--- config.mk ---
export PLATFORM = ihp-sg13g2
export DESIGN_NAME = t_ff_toggle_monitor
export DESIGN_NICKNAME = d
export VERILOG_FILES = /design/src/rtl/t_ff_mon_pkg.sv /design/src/rtl/t_ff_toggle_monitor_edge_det.sv /design/src/rtl/t_ff_toggle_monitor.sv
export SDC_FILE = /design/constraint.sdc
export NUM_CORES = 1
export LEC_CHECK = 0
export BUFFER_PORTS_ARGS = -buffer_cell sg13g2_buf_4
export CAP_MARGIN = 20
export CORE_UTILIZATION = 58
export DETAILED_ROUTE_END_ITERATION = 7
export PLACE_DENSITY = 0.81
export SLEW_MARGIN = 15
export SYNTH_ARGS = -nofsm -noshare
export SYNTH_HDL_FRONTEND = slang
export SYNTH_SLANG_ARGS = --single-unit
--- constraint.sdc ---
create_clock -name clk -period 3.09 [get_ports clk]
set_clock_uncertainty 0.2 [all_clocks]
set_input_delay 0.618 -clock clk [delete_from_list [all_inputs] [get_ports clk]]
set_output_delay 0.618 -clock clk [all_outputs]
set_load 0.005 [all_outputs]
--- src/rtl/t_ff_mon_pkg.sv ---
// Shared types and defaults for the T flip-flop monitors.
package t_ff_mon_pkg;

   localparam int CNT_W_DEF = 8;
   localparam int PER_W_DEF = 16;

   typedef enum logic {
      ST_EMPTY = 1'b0,
      ST_FULL  = 1'b1
   } state_e;

   // Toggle record at the default widths.
   typedef struct packed {
      logic [CNT_W_DEF-1:0] count;
      logic [PER_W_DEF-1:0] period;
      logic                 level;
      logic                 lost;
   } mon_rec_t;

endpackage

--- src/rtl/t_ff_toggle_monitor_edge_det.sv ---
// Edge detector on a signal that is already synchronous to clk.
module edge_det (
   input  logic clk,
   input  logic rst,
   input  logic q_in,
   output logic toggle,
   output logic level
);

   logic q_d;

   // Delayed copy of q_in. It resets to 0, so an input held high through reset
   // shows up as a rising toggle on the first cycle after release.
   always_ff @(posedge clk or posedge rst) begin
      if (rst) q_d <= 1'b0;
      else     q_d <= q_in;
   end

   assign toggle = q_in ^ q_d;
   assign level  = q_in;

endmodule

--- src/rtl/t_ff_toggle_monitor.sv ---
// Monitors a T flip-flop Q: counts toggles, measures the period between them,
// and offers one record per toggle on a valid/ready port, dropping on overflow.
module t_ff_toggle_monitor
   import t_ff_mon_pkg::*;
#(
   parameter int CNT_W = CNT_W_DEF,
   parameter int PER_W = PER_W_DEF
) (
   input  logic             clk,
   input  logic             rst,
   input  logic             q_in,
   input  logic             clr,
   output logic             out_valid,
   input  logic             out_ready,
   output logic [CNT_W-1:0] out_count,
   output logic [PER_W-1:0] out_period,
   output logic             out_level,
   output logic             out_lost,
   output logic [CNT_W-1:0] toggle_cnt
);

   // Same layout as mon_rec_t, sized to this instance's parameters.
   typedef struct packed {
      logic [CNT_W-1:0] count;
      logic [PER_W-1:0] period;
      logic             level;
      logic             lost;
   } rec_t;

   logic             toggle;
   logic             level;
   state_e           state_q, state_d;
   logic             load, drop;
   logic [PER_W-1:0] per_cnt, per_next;
   logic [CNT_W-1:0] cnt_next;
   logic             lost_r;
   rec_t             rec_q;

   edge_det u_edge (
      .clk    (clk),
      .rst    (rst),
      .q_in   (q_in),
      .toggle (toggle),
      .level  (level)
   );

   // Saturating increment doubles as the captured period (per_cnt+1, clamped).
   assign per_next = (per_cnt == '1) ? per_cnt : per_cnt + PER_W'(1);
   assign cnt_next = toggle_cnt + CNT_W'(1);

   // Output-slot state register.
   always_ff @(posedge clk or posedge rst) begin
      if (rst) state_q <= ST_EMPTY;
      else     state_q <= state_d;
   end

   // Next state plus load/drop decisions; clr overrides toggles and handshakes.
   always_comb begin
      state_d = state_q;
      load    = 1'b0;
      drop    = 1'b0;
      case (state_q)
         ST_EMPTY: begin
            if (toggle) begin
               load    = 1'b1;
               state_d = ST_FULL;
            end
         end
         ST_FULL: begin
            if (toggle) begin
               if (out_ready) load = 1'b1;
               else           drop = 1'b1;
            end else if (out_ready) begin
               state_d = ST_EMPTY;
            end
         end
         default: state_d = ST_EMPTY;
      endcase
      if (clr) begin
         state_d = ST_EMPTY;
         load    = 1'b0;
         drop    = 1'b0;
      end
   end

   // Toggle and period counters keep running even when a record is dropped.
   always_ff @(posedge clk or posedge rst) begin
      if (rst) begin
         toggle_cnt <= '0;
         per_cnt    <= '0;
      end else if (clr) begin
         toggle_cnt <= '0;
         per_cnt    <= '0;
      end else if (toggle) begin
         toggle_cnt <= cnt_next;
         per_cnt    <= '0;
      end else begin
         per_cnt    <= per_next;
      end
   end

   // Record register and sticky lost flag; load and drop are mutually exclusive.
   always_ff @(posedge clk or posedge rst) begin
      if (rst) begin
         rec_q  <= '0;
         lost_r <= 1'b0;
      end else if (clr) begin
         lost_r <= 1'b0;
      end else if (load) begin
         rec_q  <= '{count: cnt_next, period: per_next, level: level, lost: lost_r};
         lost_r <= 1'b0;
      end else if (drop) begin
         lost_r <= 1'b1;
      end
   end

   assign out_valid  = (state_q == ST_FULL);
   assign out_count  = rec_q.count;
   assign out_period = rec_q.period;
   assign out_level  = rec_q.level;
   assign out_lost   = rec_q.lost;

endmodule

--- ihp-sg13g2_excerpts/config.mk ---
# Some lines of ihp-sg13g2/config.mk
# A value set with ?= is a default, which the design's own settings replace.
export DONT_USE_CELLS += \
sg13g2_lgcp_1 \
sg13g2_sighold \
sg13g2_slgcp_1 \
sg13g2_dfrbp_2
export IO_PLACER_V ?= Metal2
export IO_PLACER_H ?= Metal3
export CORE_MARGIN ?= 17.5
export PLACE_DENSITY ?= 0.65
export MIN_ROUTING_LAYER    ?= Metal2
export MAX_ROUTING_LAYER    ?= Metal5
--- ihp-sg13g2_excerpts/tech.lef ---
# Some lines of ihp-sg13g2/lef/sg13g2_tech.lef
LAYER Metal2
  TYPE ROUTING ;
  DIRECTION VERTICAL ;
  PITCH 0.48 ;
  WIDTH 0.20 ;
END Metal2
LAYER Metal3
  TYPE ROUTING ;
  DIRECTION HORIZONTAL ;
  PITCH 0.42 ;
  WIDTH 0.20 ;
END Metal3
LAYER Metal4
  TYPE ROUTING ;
  DIRECTION VERTICAL ;
  PITCH 0.48 ;
  WIDTH 0.20 ;
END Metal4
LAYER Metal5
  TYPE ROUTING ;
  DIRECTION HORIZONTAL ;
  PITCH 0.42 ;
  WIDTH 0.20 ;
END Metal5
# Some lines of ihp-sg13g2/lef/sg13g2_stdcell.lef
SITE CoreSite
  CLASS CORE ;
  SIZE 0.48 BY 3.78 ;
END CoreSite
--- ihp-sg13g2_excerpts/setRC.tcl ---
# Some lines of ihp-sg13g2/setRC.tcl
# Resistance in kohm and capacitance in pF, per um of wire. Final timing uses extracted values instead.
set_layer_rc -layer Metal2 -resistance 2.53519E-03 -capacitance 1.69121E-04
set_layer_rc -layer Metal3 -resistance 1.54329E-03 -capacitance 1.82832E-04
set_layer_rc -layer Metal4 -resistance 6.31424E-04 -capacitance 1.66454E-04
set_layer_rc -layer Metal5 -resistance 6.84051E-04 -capacitance 8.57431E-05
set_wire_rc -signal -resistance 2.07259E-03 -capacitance 1.73072E-04
set_wire_rc -clock -resistance 2.48603E-03 -capacitance 1.44812E-04
--- ihp-sg13g2_excerpts/cells.lib ---
/* Excerpt of the cell library that the flow read, with its values unchanged. Cells: for some kinds
   of gate, the type with the most total area after synthesis (run 1). Some cells of the worst setup
   path after layout (run 1) are included. Some of that path's arcs have their delay table, with
   only the index points near the path's slews and loads. Of an arc's conditions, only those that
   set its delay on the path are kept. The other tables are samples, cut to their first index
   points. Other cells, attributes and tables are omitted. */
/* ihp-sg13g2/lib/sg13g2_stdcell_typ_1p20V_25C.lib */
library (sg13g2_stdcell_typ_1p20V_25C) {
  delay_model : table_lookup;
  capacitive_load_unit (1,pf);
  leakage_power_unit : "1pW";
  time_unit : "1ns";
  voltage_unit : "1V";
  input_threshold_pct_fall : 50;
  input_threshold_pct_rise : 50;
  nom_temperature : 25;
  nom_voltage : 1.2;
  output_threshold_pct_fall : 50;
  output_threshold_pct_rise : 50;
  slew_lower_threshold_pct_fall : 20;
  slew_lower_threshold_pct_rise : 20;
  slew_upper_threshold_pct_fall : 80;
  slew_upper_threshold_pct_rise : 80;
  operating_conditions (sg13g2_stdcell_typ_1p20V_25C) {
    process : 1;
    temperature : 25;
    voltage : 1.2;
  }
  lu_table_template (TIMING_DELAY_7x7ds1) {
    variable_1 : input_net_transition;
    variable_2 : total_output_net_capacitance;
  }
  power_lut_template (passive_POWER_7x1ds1) {
    variable_1 : input_transition_time;
  }
  cell (sg13g2_buf_1) {
    area : 7.2576;
    pin (X) {
      direction : "output";
      function : "A";
      timing () {
        related_pin : "A";
        timing_sense : positive_unate;
        timing_type : combinational;
        cell_fall (TIMING_DELAY_7x7ds1) {
          index_1 ("0.0186, 0.0966, 0.174, 0.3294");
          index_2 ("0.0234, 0.039, 0.0648");
          values ( \
            "0.107891, 0.142774, 0.200168", \
            "0.142136, 0.177085, 0.234525", \
            "0.163464, 0.198522, 0.256115", \
            "0.194589, 0.229552, 0.287209" \
          );
        }
      }
    }
    pin (A) {
      direction : "input";
      capacitance : 0.00226339;
    }
  }
  cell (sg13g2_dfrbpq_1) {
    area : 48.9888;
    cell_leakage_power : 510.516;
    pin (Q) {
      direction : "output";
      function : "IQ";
      timing () {
        related_pin : "CLK";
        timing_sense : non_unate;
        timing_type : rising_edge;
        cell_rise (TIMING_DELAY_7x7ds1) {
          index_1 ("0.0186, 0.0966, 0.174");
          index_2 ("0.0234, 0.039");
          values ( \
            "0.221556, 0.264872", \
            "0.259702, 0.303134", \
            "0.28525, 0.328671" \
          );
        }
      }
    }
    pin (CLK) {
      direction : "input";
      capacitance : 0.00276968;
      internal_power () {
        rise_power (passive_POWER_7x1ds1) {
          index_1 ("0.0186, 0.0966, 0.174");
          values ( \
            "0.0110468, 0.0106605, 0.0106869" \
          );
        }
      }
    }
    pin (D) {
      direction : "input";
      capacitance : 0.00141962;
    }
    pin (RESET_B) {
      direction : "input";
      capacitance : 0.00508666;
    }
    ff (IQ,IQN) {
      clear : "RESET_B'";
      clocked_on : "CLK";
      next_state : "D";
    }
  }
  cell (sg13g2_mux2_1) {
    area : 18.144;
    cell_leakage_power : 246.339;
    pin (X) {
      direction : "output";
      function : "(!S*A0)+(S*A1)";
      timing () {
        related_pin : "A1";
        timing_sense : positive_unate;
        timing_type : combinational;
        cell_rise (TIMING_DELAY_7x7ds1) {
          index_1 ("0.0966, 0.174");
          index_2 ("0.001, 0.0234");
          values ( \
            "0.10688, 0.181721", \
            "0.128941, 0.206308" \
          );
        }
      }
    }
    pin (A0) {
      direction : "input";
      capacitance : 0.00278055;
    }
    pin (A1) {
      direction : "input";
      capacitance : 0.00288461;
    }
    pin (S) {
      direction : "input";
      capacitance : 0.00505031;
    }
  }
  cell (sg13g2_nand4_1) {
    area : 10.8864;
    pin (Y) {
      direction : "output";
      function : "!(A*B*C*D)";
      timing () {
        related_pin : "A";
        timing_sense : negative_unate;
        timing_type : combinational;
        cell_fall (TIMING_DELAY_7x7ds1) {
          index_1 ("0.0966, 0.174");
          index_2 ("0.001, 0.0234");
          values ( \
            "0.0832838, 0.269501", \
            "0.101703, 0.302745" \
          );
        }
      }
    }
    pin (A) {
      direction : "input";
      capacitance : 0.00287103;
    }
    pin (B) {
      direction : "input";
      capacitance : 0.00301034;
    }
    pin (C) {
      direction : "input";
      capacitance : 0.00302907;
    }
    pin (D) {
      direction : "input";
      capacitance : 0.00299934;
    }
  }
  cell (sg13g2_nor2_1) {
    area : 7.2576;
    cell_leakage_power : 82.9235;
    pin (Y) {
      direction : "output";
      function : "!(A+B)";
    }
    pin (A) {
      direction : "input";
      capacitance : 0.00304068;
    }
    pin (B) {
      direction : "input";
      capacitance : 0.00291906;
    }
  }
  cell (sg13g2_nor4_2) {
    area : 21.7728;
    pin (Y) {
      direction : "output";
      function : "!(A+B+C+D)";
      timing () {
        related_pin : "A";
        timing_sense : negative_unate;
        timing_type : combinational;
        cell_rise (TIMING_DELAY_7x7ds1) {
          index_1 ("0.174, 0.3294");
          index_2 ("0.001, 0.0468, 0.078");
          values ( \
            "0.153314, 0.431654, 0.616906", \
            "0.175937, 0.465974, 0.651832" \
          );
        }
      }
    }
    pin (A) {
      direction : "input";
      capacitance : 0.00575888;
    }
    pin (B) {
      direction : "input";
      capacitance : 0.00571716;
    }
    pin (C) {
      direction : "input";
      capacitance : 0.00567206;
    }
    pin (D) {
      direction : "input";
      capacitance : 0.00553397;
    }
  }
  cell (sg13g2_o21ai_1) {
    area : 9.072;
    pin (Y) {
      direction : "output";
      function : "!((A1+A2)*B1)";
      timing () {
        related_pin : "B1";
        timing_sense : negative_unate;
        timing_type : combinational;
        when : "(!A1 * A2)";
        cell_rise (TIMING_DELAY_7x7ds1) {
          index_1 ("0.0966, 0.174");
          index_2 ("0.001, 0.0234");
          values ( \
            "0.049992, 0.147256", \
            "0.0625123, 0.18345" \
          );
        }
      }
    }
    pin (A1) {
      direction : "input";
      capacitance : 0.00337155;
    }
    pin (A2) {
      direction : "input";
      capacitance : 0.0033406;
    }
    pin (B1) {
      direction : "input";
      capacitance : 0.00320963;
    }
  }
  cell (sg13g2_xnor2_1) {
    area : 14.5152;
    cell_leakage_power : 194.767;
    pin (Y) {
      direction : "output";
      function : "!(A^B)";
    }
    pin (A) {
      direction : "input";
      capacitance : 0.00562179;
    }
    pin (B) {
      direction : "input";
      capacitance : 0.00508831;
    }
  }
}
* Use of the excerpt's cells after synthesis (run 1)
** Instances and area
- dfrbpq_1 :: number 53, area 2596.4 um^2
- mux2_1 :: number 15, area 272.2 um^2
- nor2_1 :: number 37, area 268.5 um^2
- xnor2_1 :: number 15, area 217.7 um^2
- nand4_1 :: number 7, area 76.2 um^2
- buf_1 :: number 5, area 36.3 um^2
- o21ai_1 :: number 4, area 36.3 um^2
- nor4_2 :: number 1, area 21.8 um^2
- other types (17) :: number 82, area 809.2 um^2
- total :: number 219, area 4334.6 um^2

* Worst setup path after layout (run 1), arc by arc
Loads are pin plus wire capacitance. Wire resistance can move a delay away from a plain table lookup.
** Start of the path
- Kind :: register -> register
- Launch clock arrival :: 0.2317 ns
** Arc by arc
- dfrbpq_1 :: pins CLK to Q, edge in and out rise to rise, input wire delay 0.0000 ns, input slew 0.0471 ns, load 0.0308 pF, cell delay 0.2560 ns, output arrival 0.4877 ns
- nand4_1 :: pins A to Y, edge in and out rise to fall, input wire delay 0.0002 ns, input slew 0.1305 ns, load 0.0228 pF, cell delay 0.2788 ns, output arrival 0.7667 ns
- nor4_2 :: pins A to Y, edge in and out fall to rise, input wire delay 0.0003 ns, input slew 0.2793 ns, load 0.0179 pF, cell delay 0.2742 ns, output arrival 1.0412 ns
- nand4_1 :: pins D to Y, edge in and out rise to fall, input wire delay 0.0002 ns, input slew 0.2118 ns, load 0.0219 pF, cell delay 0.3106 ns, output arrival 1.3520 ns
- buf_1 :: pins A to X, edge in and out fall to fall, input wire delay 0.0005 ns, input slew 0.2724 ns, load 0.0278 pF, cell delay 0.1928 ns, output arrival 1.5452 ns
- buf_1 :: pins A to X, edge in and out fall to fall, input wire delay 0.0004 ns, input slew 0.0944 ns, load 0.0294 pF, cell delay 0.1545 ns, output arrival 1.7001 ns
- o21ai_1 :: pins B1 to Y, edge in and out fall to rise, input wire delay 0.0001 ns, input slew 0.0972 ns, load 0.0086 pF, cell delay 0.0832 ns, output arrival 1.7834 ns
- mux2_1 :: pins A1 to X, edge in and out rise to rise, input wire delay 0.0001 ns, input slew 0.1214 ns, load 0.0017 pF, cell delay 0.1163 ns, output arrival 1.8998 ns
** At the end point
- Arrival :: 1.8998 ns
- Required time :: 3.0090 ns
- Setup slack :: 1.1093 ns

==> flow_summary.ini, run 1 <==
[logic_synthesis]
syn-num-nets = 224
synth.avg_cell_area_sq_um = 19.8
syn-instance-count = 219
yosys_warnings = 1
synth_top_area_share_pct = 59.9
yosysSeqAreaShare_pct = 59.9
synth_cell_types = 25
synth_area_leaders = dfrbpq_1 60%, mux2_1 6.3%, nor2_1 6.2%, xnor2_1 5.0%, a21oi_1 4.0%
yosys.area.top_type = dfrbpq_1
syn_area_sq_mm = 0.00433
ys_seq_elements = 53

[worst_setup_path]
r2r_cells = 7
r2r_slack_ps = 1110
worstReg2RegEnd = out_period[3]
critPathLaunchType = flip-flop
worstSetupPathType = flip-flop to flip-flop
worst_ep_required_time_ps = 3010
cp_max_fo = 7
crit_arrival_ps = 1900
endpoint_kind = flip-flop
timing.rr.start = per_cnt[0]

[timing]
fmax_mhz = 505
rsz0062_at_grt = no
slew_viol_final = 0
timing.setup.tns_ps = 0
period_needed_ps = 1980
drv_fanout = 0
setup_viol = 0
final.period_utilization_pct = 64.1
worstMarginPinSlew_ps = 328
relSlewSlack_pct = 86.9
hold_viol = 0

[cts]
cts_max_path_buffers = 2
cts-root-buf = buf_4
cts_tree = built
cts.repair_timing.setup_buffer_count = 0
cts.repair.resized = 0
cts_buffers = 9
clock_latency_ps = 230
ctsHoldBuffers = 0
path_clk_slew_ps = 50
cts.sinks = 53
htreeDepth = 3

[route]
drt_pass1_iterations = 4
drt-initial-drc-count = 67
viasPerCell = 5.78
num_vias = 1608
ant_nets = 0
wl_per_cell_um = 23.3
routed_wl_um = 6470
route.detailed.drc = 0

[job]
max_cap_violations = 0

[floorplan]
pin_count = 40
rows = 22
start_util_pct = 60.7
die_h_um = 121
die_w_um = 121
tap_cells = 0
die_area_sq_mm = 0.0148
core_area_sq_mm = 0.00715

[place]
placed_cell_area_sq_mm = 0.00493
hpwlAfterDp_um = 5140
port_buffers = 39
gp_congestion = 0.485

[min_path]
hold_path_end = lost_r
hold_class = flip-flop to flip-flop
hold-path-cell-count = 2
worstHoldStart = lost_r

[grt]
gr-total-overflow = 0
grt_max_degree = 9
grt_pass1_wl_um = 10700
antenna_found_initial = 0
grt_usage_pct = 6.62
grt_pass1_vias = 1754

[power_and_ir_drop]
vdd_drop_max_uv = 1490
powerDensity_mw_per_mm2 = 273
p_leak_nw = 160

[cells_and_area]
area_growth_pct = 17.2
layout.nets = 282
n_antenna_cell = 0
drive_above_1_share_pct = 19.4
layout_commonest_cell = dfrbpq_1
final_cell_mix = 53 x dfrbpq_1, 48 x buf_4, 37 x nor2_1
post-route-util_pct = 71.1
design_area_sq_mm = 0.00508

[status]
status = complete, no violations
-- through the flow --
step / setup WS (ps) / power (mW) / std cells / hold slack, ps
final: 1110 / 1.39 / 278 / 105
after global routing: 921 / 1.44 / 278 / 129
after CTS: 1110 / 1.40 / 278 / 111
after detailed placement: 931 / 1.16 / 266 / 98.1
after global placement: 971 / 1.15 / 266 / 80.4
after floorplan: 1140 / 1.07 / 219 / 73.3
-- area by class of cell --
type / count / area, sq um
multi-input combinational: 152 / 1620
inverter: 5 / 27.2
timing repair buffer: 56 / 691
fill: 326 / 2060
clock inverter: 3 / 16.3
sequential: 53 / 2600
clock buffer: 9 / 131
-- cell families after synthesis --
| kind of cell | share of synthesized area (%) |
|---|---|
| compound gates | 5.48 |
| xor+xnor | 8.04 |
| buf+inv | 2.76 |
| flops | 59.9 |
| mux | 6.74 |
| simple gates | 17.1 |
-- Yosys cell counts --
cell type  number
and2_1         12
nand3_1         5
and3_1          1
buf_2           2
a21oi_1        19
mux2_2          1
inv_1           5
buf_4           1
buf_1           5
nor3_1          5
xnor2_1        15
buf_8           1
nand2_1        13
nor2b_1         1
nor2_1         37
nand4_1         7
dfrbpq_1       53
and4_1          2
o21ai_1         4
and2_2          1
nor4_2          1
xor2_1          9
a21oi_2         2
mux2_1         15
nand2b_1        2
-- state kept, by name, summed over array words and instances (netlist names) --
name	cells
lost_r	1
out_count	8
out_level	1
out_valid	1
out_lost	1
toggle_cnt	8
out_period	16
u_edge.q_d	1
per_cnt	16
-- power by group --
part | internal [mW] | switching [mW] | total (mW)
Sequential | 0.987 | 0.0229 | 1.01
Combinational | 0.0768 | 0.0540 | 0.131
Clock | 0.110 | 0.137 | 0.247
Total | 1.17 | 0.214 | 1.39
-- worst max-delay path, cell delays in order, from the launching register on --
cell and delay (ps):
dfrbpq_1 260, nand4_1 280, nor4_2 270, nand4_1 310, buf_1 190, buf_1 150
o21ai_1 80, mux2_1 120
-- layer usage --
metal / up-vias / wire [um] / GRT usage (%)
Metal5: - / 0 / 0
Metal4: 0 / 70 / 0
Metal3: 22 / 2750 / 10.5
Metal2: 691 / 3650 / 16.6
Metal1: 895 / - / -
-- worst max-delay path by stage --
stage	cells after the start	startpoint	slack, ps	end
global placement	6	q_in	970	out_period[2]
detailed placement	6	q_in	930	out_period[8]
finish	7	per_cnt[0]	1110	out_period[3]
CTS	7	per_cnt[0]	1110	out_period[7]
floorplan	1	rst	1140	lost_r
global route	7	per_cnt[0]	920	out_period[9]
(Power assumes the default switching activity.)
==> run 2, diff against run 1 <==
--- a/config.mk
+++ b/config.mk
@@ -7,9 +7,9 @@
 export LEC_CHECK = 0
 export BUFFER_PORTS_ARGS = -buffer_cell sg13g2_buf_4
 export CAP_MARGIN = 20
-export CORE_UTILIZATION = 58
+export CORE_UTILIZATION = 50
 export DETAILED_ROUTE_END_ITERATION = 7
-export PLACE_DENSITY = 0.81
+export PLACE_DENSITY = 0.74
 export SLEW_MARGIN = 15
 export SYNTH_ARGS = -nofsm -noshare
 export SYNTH_HDL_FRONTEND = slang
==> constraint.sdc (replaced) <==
create_clock -name clk -period 1.6 [get_ports clk]
set_clock_uncertainty 0.2 [all_clocks]
set_input_delay 0.32 -clock clk [delete_from_list [all_inputs] [get_ports clk]]
set_output_delay 0.32 -clock clk [all_outputs]
set_load 0.005 [all_outputs]
==> flow_summary.ini, run 2 (synthesized netlist as in run 1, its figures left out) <==
[power_and_ir_drop]
powerDensity_mw_per_mm2 = 517
total_power_mw = 2.71
p_leak_nw = 231
vdd_drop_max_uv = 6330

[route]
route.detailed.drc = 0
routed_wl_um = 6900
drt-initial-drc-count = 90
num_vias = 1707
ant_nets = 0
wl_per_cell_um = 23.5
drt_pass1_iterations = 4
viasPerCell = 5.81

[timing]
fin_hold_ws_ps = 29.1
setup_ws_ps = 36.3
drv_fanout = 0
worstMarginPinSlew_ps = 306
final.period_utilization_pct = 97.7
slew_viol_final = 0
hold_viol = 0
period_needed_ps = 1560
setup_viol = 0
relSlewSlack_pct = 87.8
fmax_mhz = 640

[floorplan]
tap_cells = 0
pin_count = 40
rows = 24
die_w_um = 128
core_area_sq_mm = 0.00840
start_util_pct = 51.6
die_h_um = 128
die_area_sq_mm = 0.0164

[cells_and_area]
n_antenna_cell = 0
fillers = 424
layout_commonest_cell = dfrbpq_1
layout.nets = 298
final_cells = 294
final_cell_mix = 53 x dfrbpq_1, 49 x buf_4, 37 x nor2_1
drive_above_1_share_pct = 20.7
design_area_sq_mm = 0.00524
area_growth_pct = 20.8

[min_path]
hold_class = primary input to flip-flop
worstHoldStart = clr
hold_path_end = lost_r
hold-path-cell-count = 2

[worst_setup_path]
endpoint_kind = flip-flop
critPathLaunchType = primary input
worstSetupPathType = primary input to flip-flop
r2r_cells = 6
timing.rr.start = per_cnt[1]
crit_start = q_in
worst_ep_required_time_ps = 1520
r2r_slack_ps = 90
cp_max_fo = 8
crit_arrival_ps = 1480
worstReg2RegEnd = out_period[3]

[grt]
gr-total-overflow = 0
grt_max_degree = 9
grt_pass1_vias = 1891
grt_pass1_wl_um = 11500
grt_usage_pct = 6.40
antenna_found_initial = 0

[cts]
cts.sinks = 53
cts_tree = built
cts_max_path_buffers = 2
cts_buffers = 9
clock_latency_ps = 240
path_clk_slew_ps = 50
cts-root-buf = buf_4
htreeDepth = 3

[place]
port_buffers = 39
hpwlAfterDp_um = 5360
pre_cts_ws_ps = 51.8
gp_congestion = 0.494
placed_cell_area_sq_mm = 0.00506
dpl.cell_count = 280

[status]
status = complete, no violations

[job]
max_cap_violations = 0
-- run 2: cell count changes in the layout (fill, tap and decap cells not counted), sizes merged --
cell / previous run / this run
dlygate4sd3: 0 / 1
buf: 65 / 80
-- run 2: how the worst max path moves through the flow --
stage	end	slack (ps)	cells past startpoint
2_1_floorplan	out_period[11]	170	7
3_3_place_gp	out_period[3]	100	6
3_5_place_dp	out_period[3]	50	6
4_1_cts	out_period[6]	10	7
5_1_grt	out_period[5]	-10	6
6_report	out_period[6]	40	7
-- run 2: timing repair --
| item | in CTS | in global routing |
|---|---|---|
| endpoints found under the hold margin | 1 | 0 |
| endpoints found under the setup margin | 0 | 27 |
| hold buffers | 1 | 0 |
| setup buffers | 0 | 1 |
| resized for setup | 0 | 3 |
-- run 2: layer usage --
layer,share of wire (%),track usage [%],wire [um],vias to the layer above
Metal3,43,9.69,3000,18
Metal4,0.67,0,46,0
Metal5,0,0,0,-
Metal1,-,-,-,929
Metal2,56,16.7,3850,760
-- run 2: area by class of cell --
type	count	area (sq um)	share of cell area (%)
timing repair buffer	72	847	16.2
clock inverter	3	16.3	0.312
multi-input combinational	152	1620	30.9
sequential	53	2600	49.6
inverter	5	29.0	0.554
clock buffer	9	131	2.49
-- run 2: stage by stage --
stage,TNS [ps],util [%]
2_1_floorplan,0,-
3_5_place_dp,0,60.2
4_1_cts,0,62.1
6_report,0,62.3
3_3_place_gp,0,60.2
5_1_grt,-28.2,62.3
-- run 2: critical path, stage by stage --
cell and delay, ps:
dlygate4sd3_1 360, buf_4 80, xnor2_1 100, nor3_1 130, buf_2 160, buf_4 150, mux2_1 170
-- run 2: where the power goes --
group / total, mW / internal (mW) / switching, mW
registers: 1.95 / 1.91 / 0.0442
clock network: 0.489 / 0.213 / 0.276
logic: 0.267 / 0.159 / 0.108
total: 2.71 / 2.28 / 0.429
==> run 3, diff against run 2 <==
--- a/config.mk
+++ b/config.mk
@@ -7,7 +7,9 @@
 export LEC_CHECK = 0
 export BUFFER_PORTS_ARGS = -buffer_cell sg13g2_buf_4
 export CAP_MARGIN = 20
-export CORE_UTILIZATION = 50
+export CELL_PAD_IN_SITES_DETAIL_PLACEMENT = 2
+export CELL_PAD_IN_SITES_GLOBAL_PLACEMENT = 2
+export CORE_UTILIZATION = 35
 export DETAILED_ROUTE_END_ITERATION = 7
 export PLACE_DENSITY = 0.74
 export SLEW_MARGIN = 15
==> flow_summary.ini, run 3 (synthesized netlist as in run 1, its figures left out) <==
[status]
status = complete, no violations

[cts]
cts_buffers = 9
clock_latency_ps = 240
path_clk_slew_ps = 50
cts-root-buf = buf_4
cts_max_path_buffers = 2
cts.sinks = 53
cts_tree = built
htreeDepth = 3

[cells_and_area]
fillers = 797
final_cells = 299
n_antenna_cell = 0
area_growth_pct = 21.7
final_cell_mix = 53 x dfrbpq_1, 49 x buf_4, 37 x nor2_1
design_area_sq_mm = 0.00528
layout_commonest_cell = dfrbpq_1
drive_above_1_share_pct = 20.4
layout.nets = 303
post-route-util_pct = 43.4

[timing]
setup_ws_ps = 92.2
fin_hold_ws_ps = 37.0
hold_viol = 0
setup_viol = 0
slew_viol_final = 0
period_needed_ps = 1510
drv_fanout = 0
final.period_utilization_pct = 94.2
timing.setup.tns_ps = 0
worstMarginPinSlew_ps = 285
relSlewSlack_pct = 88.6
rsz0062_at_grt = no
fmax_mhz = 663

[place]
pre_cts_ws_ps = 81.6
gp_congestion = 0.491
dpl.cell_count = 285
hpwlAfterDp_um = 6420
placed_cell_area_sq_mm = 0.00510
port_buffers = 39

[grt]
antenna_found_initial = 0
grt_pass1_vias = 1990
grt_usage_pct = 5.57
grt_max_degree = 9
grt_pass1_wl_um = 13200
gr-total-overflow = 0

[floorplan]
die_w_um = 146
rows = 29
pin_count = 40
core_area_sq_mm = 0.0122
die_area_sq_mm = 0.0214
tap_cells = 0
start_util_pct = 35.7
die_h_um = 146

[route]
ant_nets = 0
wl_per_cell_um = 27.4
routed_wl_um = 8200
dr_wl_metal4_um = 44
route.detailed.drc = 0
metal3_length_um = 3480
drt_pass1_iterations = 4
drt-initial-drc-count = 62
viasPerCell = 5.90
wl_metal2_um = 4680
num_vias = 1763

[power_and_ir_drop]
p_leak_nw = 448
combPwrFrac_pct = 10.3
total_power_mw = 2.72
power_switching_share_pct = 16.3
vdd_drop_max_uv = 3550
powerDensity_mw_per_mm2 = 516
power_switching_mw = 0.444
p_clk_share_pct = 18.3
seq_power_share_pct = 71.4
p_int_mw = 2.28

[worst_setup_path]
worstSetupPathType = flip-flop to flip-flop
path_cells = nand4_1 > nor4_2 > nand4_1 > buf_4 > buf_1 > nand2_1 > mux2_1
cp_common_cell = nand4_1
cp_max_fo = 8
timing.rr.start = per_cnt[8]
critPathLaunchType = flip-flop
endpoint_kind = flip-flop
crit_arrival_ps = 1430
crit_start = per_cnt[8]
r2r_cells = 7
r2r_slack_ps = 90
crit_end = out_period[0]
worstReg2RegEnd = out_period[0]
worst_ep_required_time_ps = 1530
slowest_stage = dfrbpq_1
slowest_delay_ps = 230

[min_path]
worstHoldStart = clr
hold_class = primary input to flip-flop

[job]
max_cap_violations = 0
## run 3: cell types whose count changed in the layout (fill, tap and decap cells not counted), sizes merged
cell  change
buf       +5
## run 3: worst min-delay path by stage
stage	end	slack, ps	cells after the start
2_1_floorplan	lost_r	70	2
3_3_place_gp	lost_r	80	2
3_5_place_dp	lost_r	100	2
4_1_cts	out_valid	30	2
5_1_grt	lost_r	10	2
6_report	lost_r	40	2
## run 3: layer usage
metal   track usage, %  up-vias  share of wire, %
Metal1               -      938                 -
Metal2            14.8      815                57
Metal3            8.28       10                42
Metal4               0        0              0.54
Metal5               0        -                 0
## run 3: cell type report
cell class                 count  area (sq um)  share of cell area, %
sequential                    53          2600                   49.2
multi-input combinational    152          1620                   30.7
clock buffer                   9           131                   2.48
inverter                       5          29.0                  0.550
timing repair buffer          77           882                   16.7
clock inverter                 3          16.3                  0.309
## run 3: what timing repair did
action                     4_1_cts  5_1_grt
hold endpoints to repair         1        0
setup buffers                    0        1
resized for setup                0        1
hold buffers                     1        0
setup endpoints to repair        0       10
## run 3: power by group through the flow
stage / Combinational, mW / Sequential [mW] / Clock, mW
after floorplan: 0.105 / 1.96 / 0
after global placement: 0.278 / 1.97 / 0
after detailed placement: 0.288 / 1.97 / 0
after CTS: 0.291 / 1.95 / 0.518
after global routing: 0.313 / 1.95 / 0.574
final: 0.280 / 1.94 / 0.498
## run 3: critical path: cells and delay by family, from the launching register on
family,cells,cell delay (ps)
buffers and inverters,2,250
AND/OR/NAND/NOR,4,630
flip-flops,1,230
multiplexers,1,90
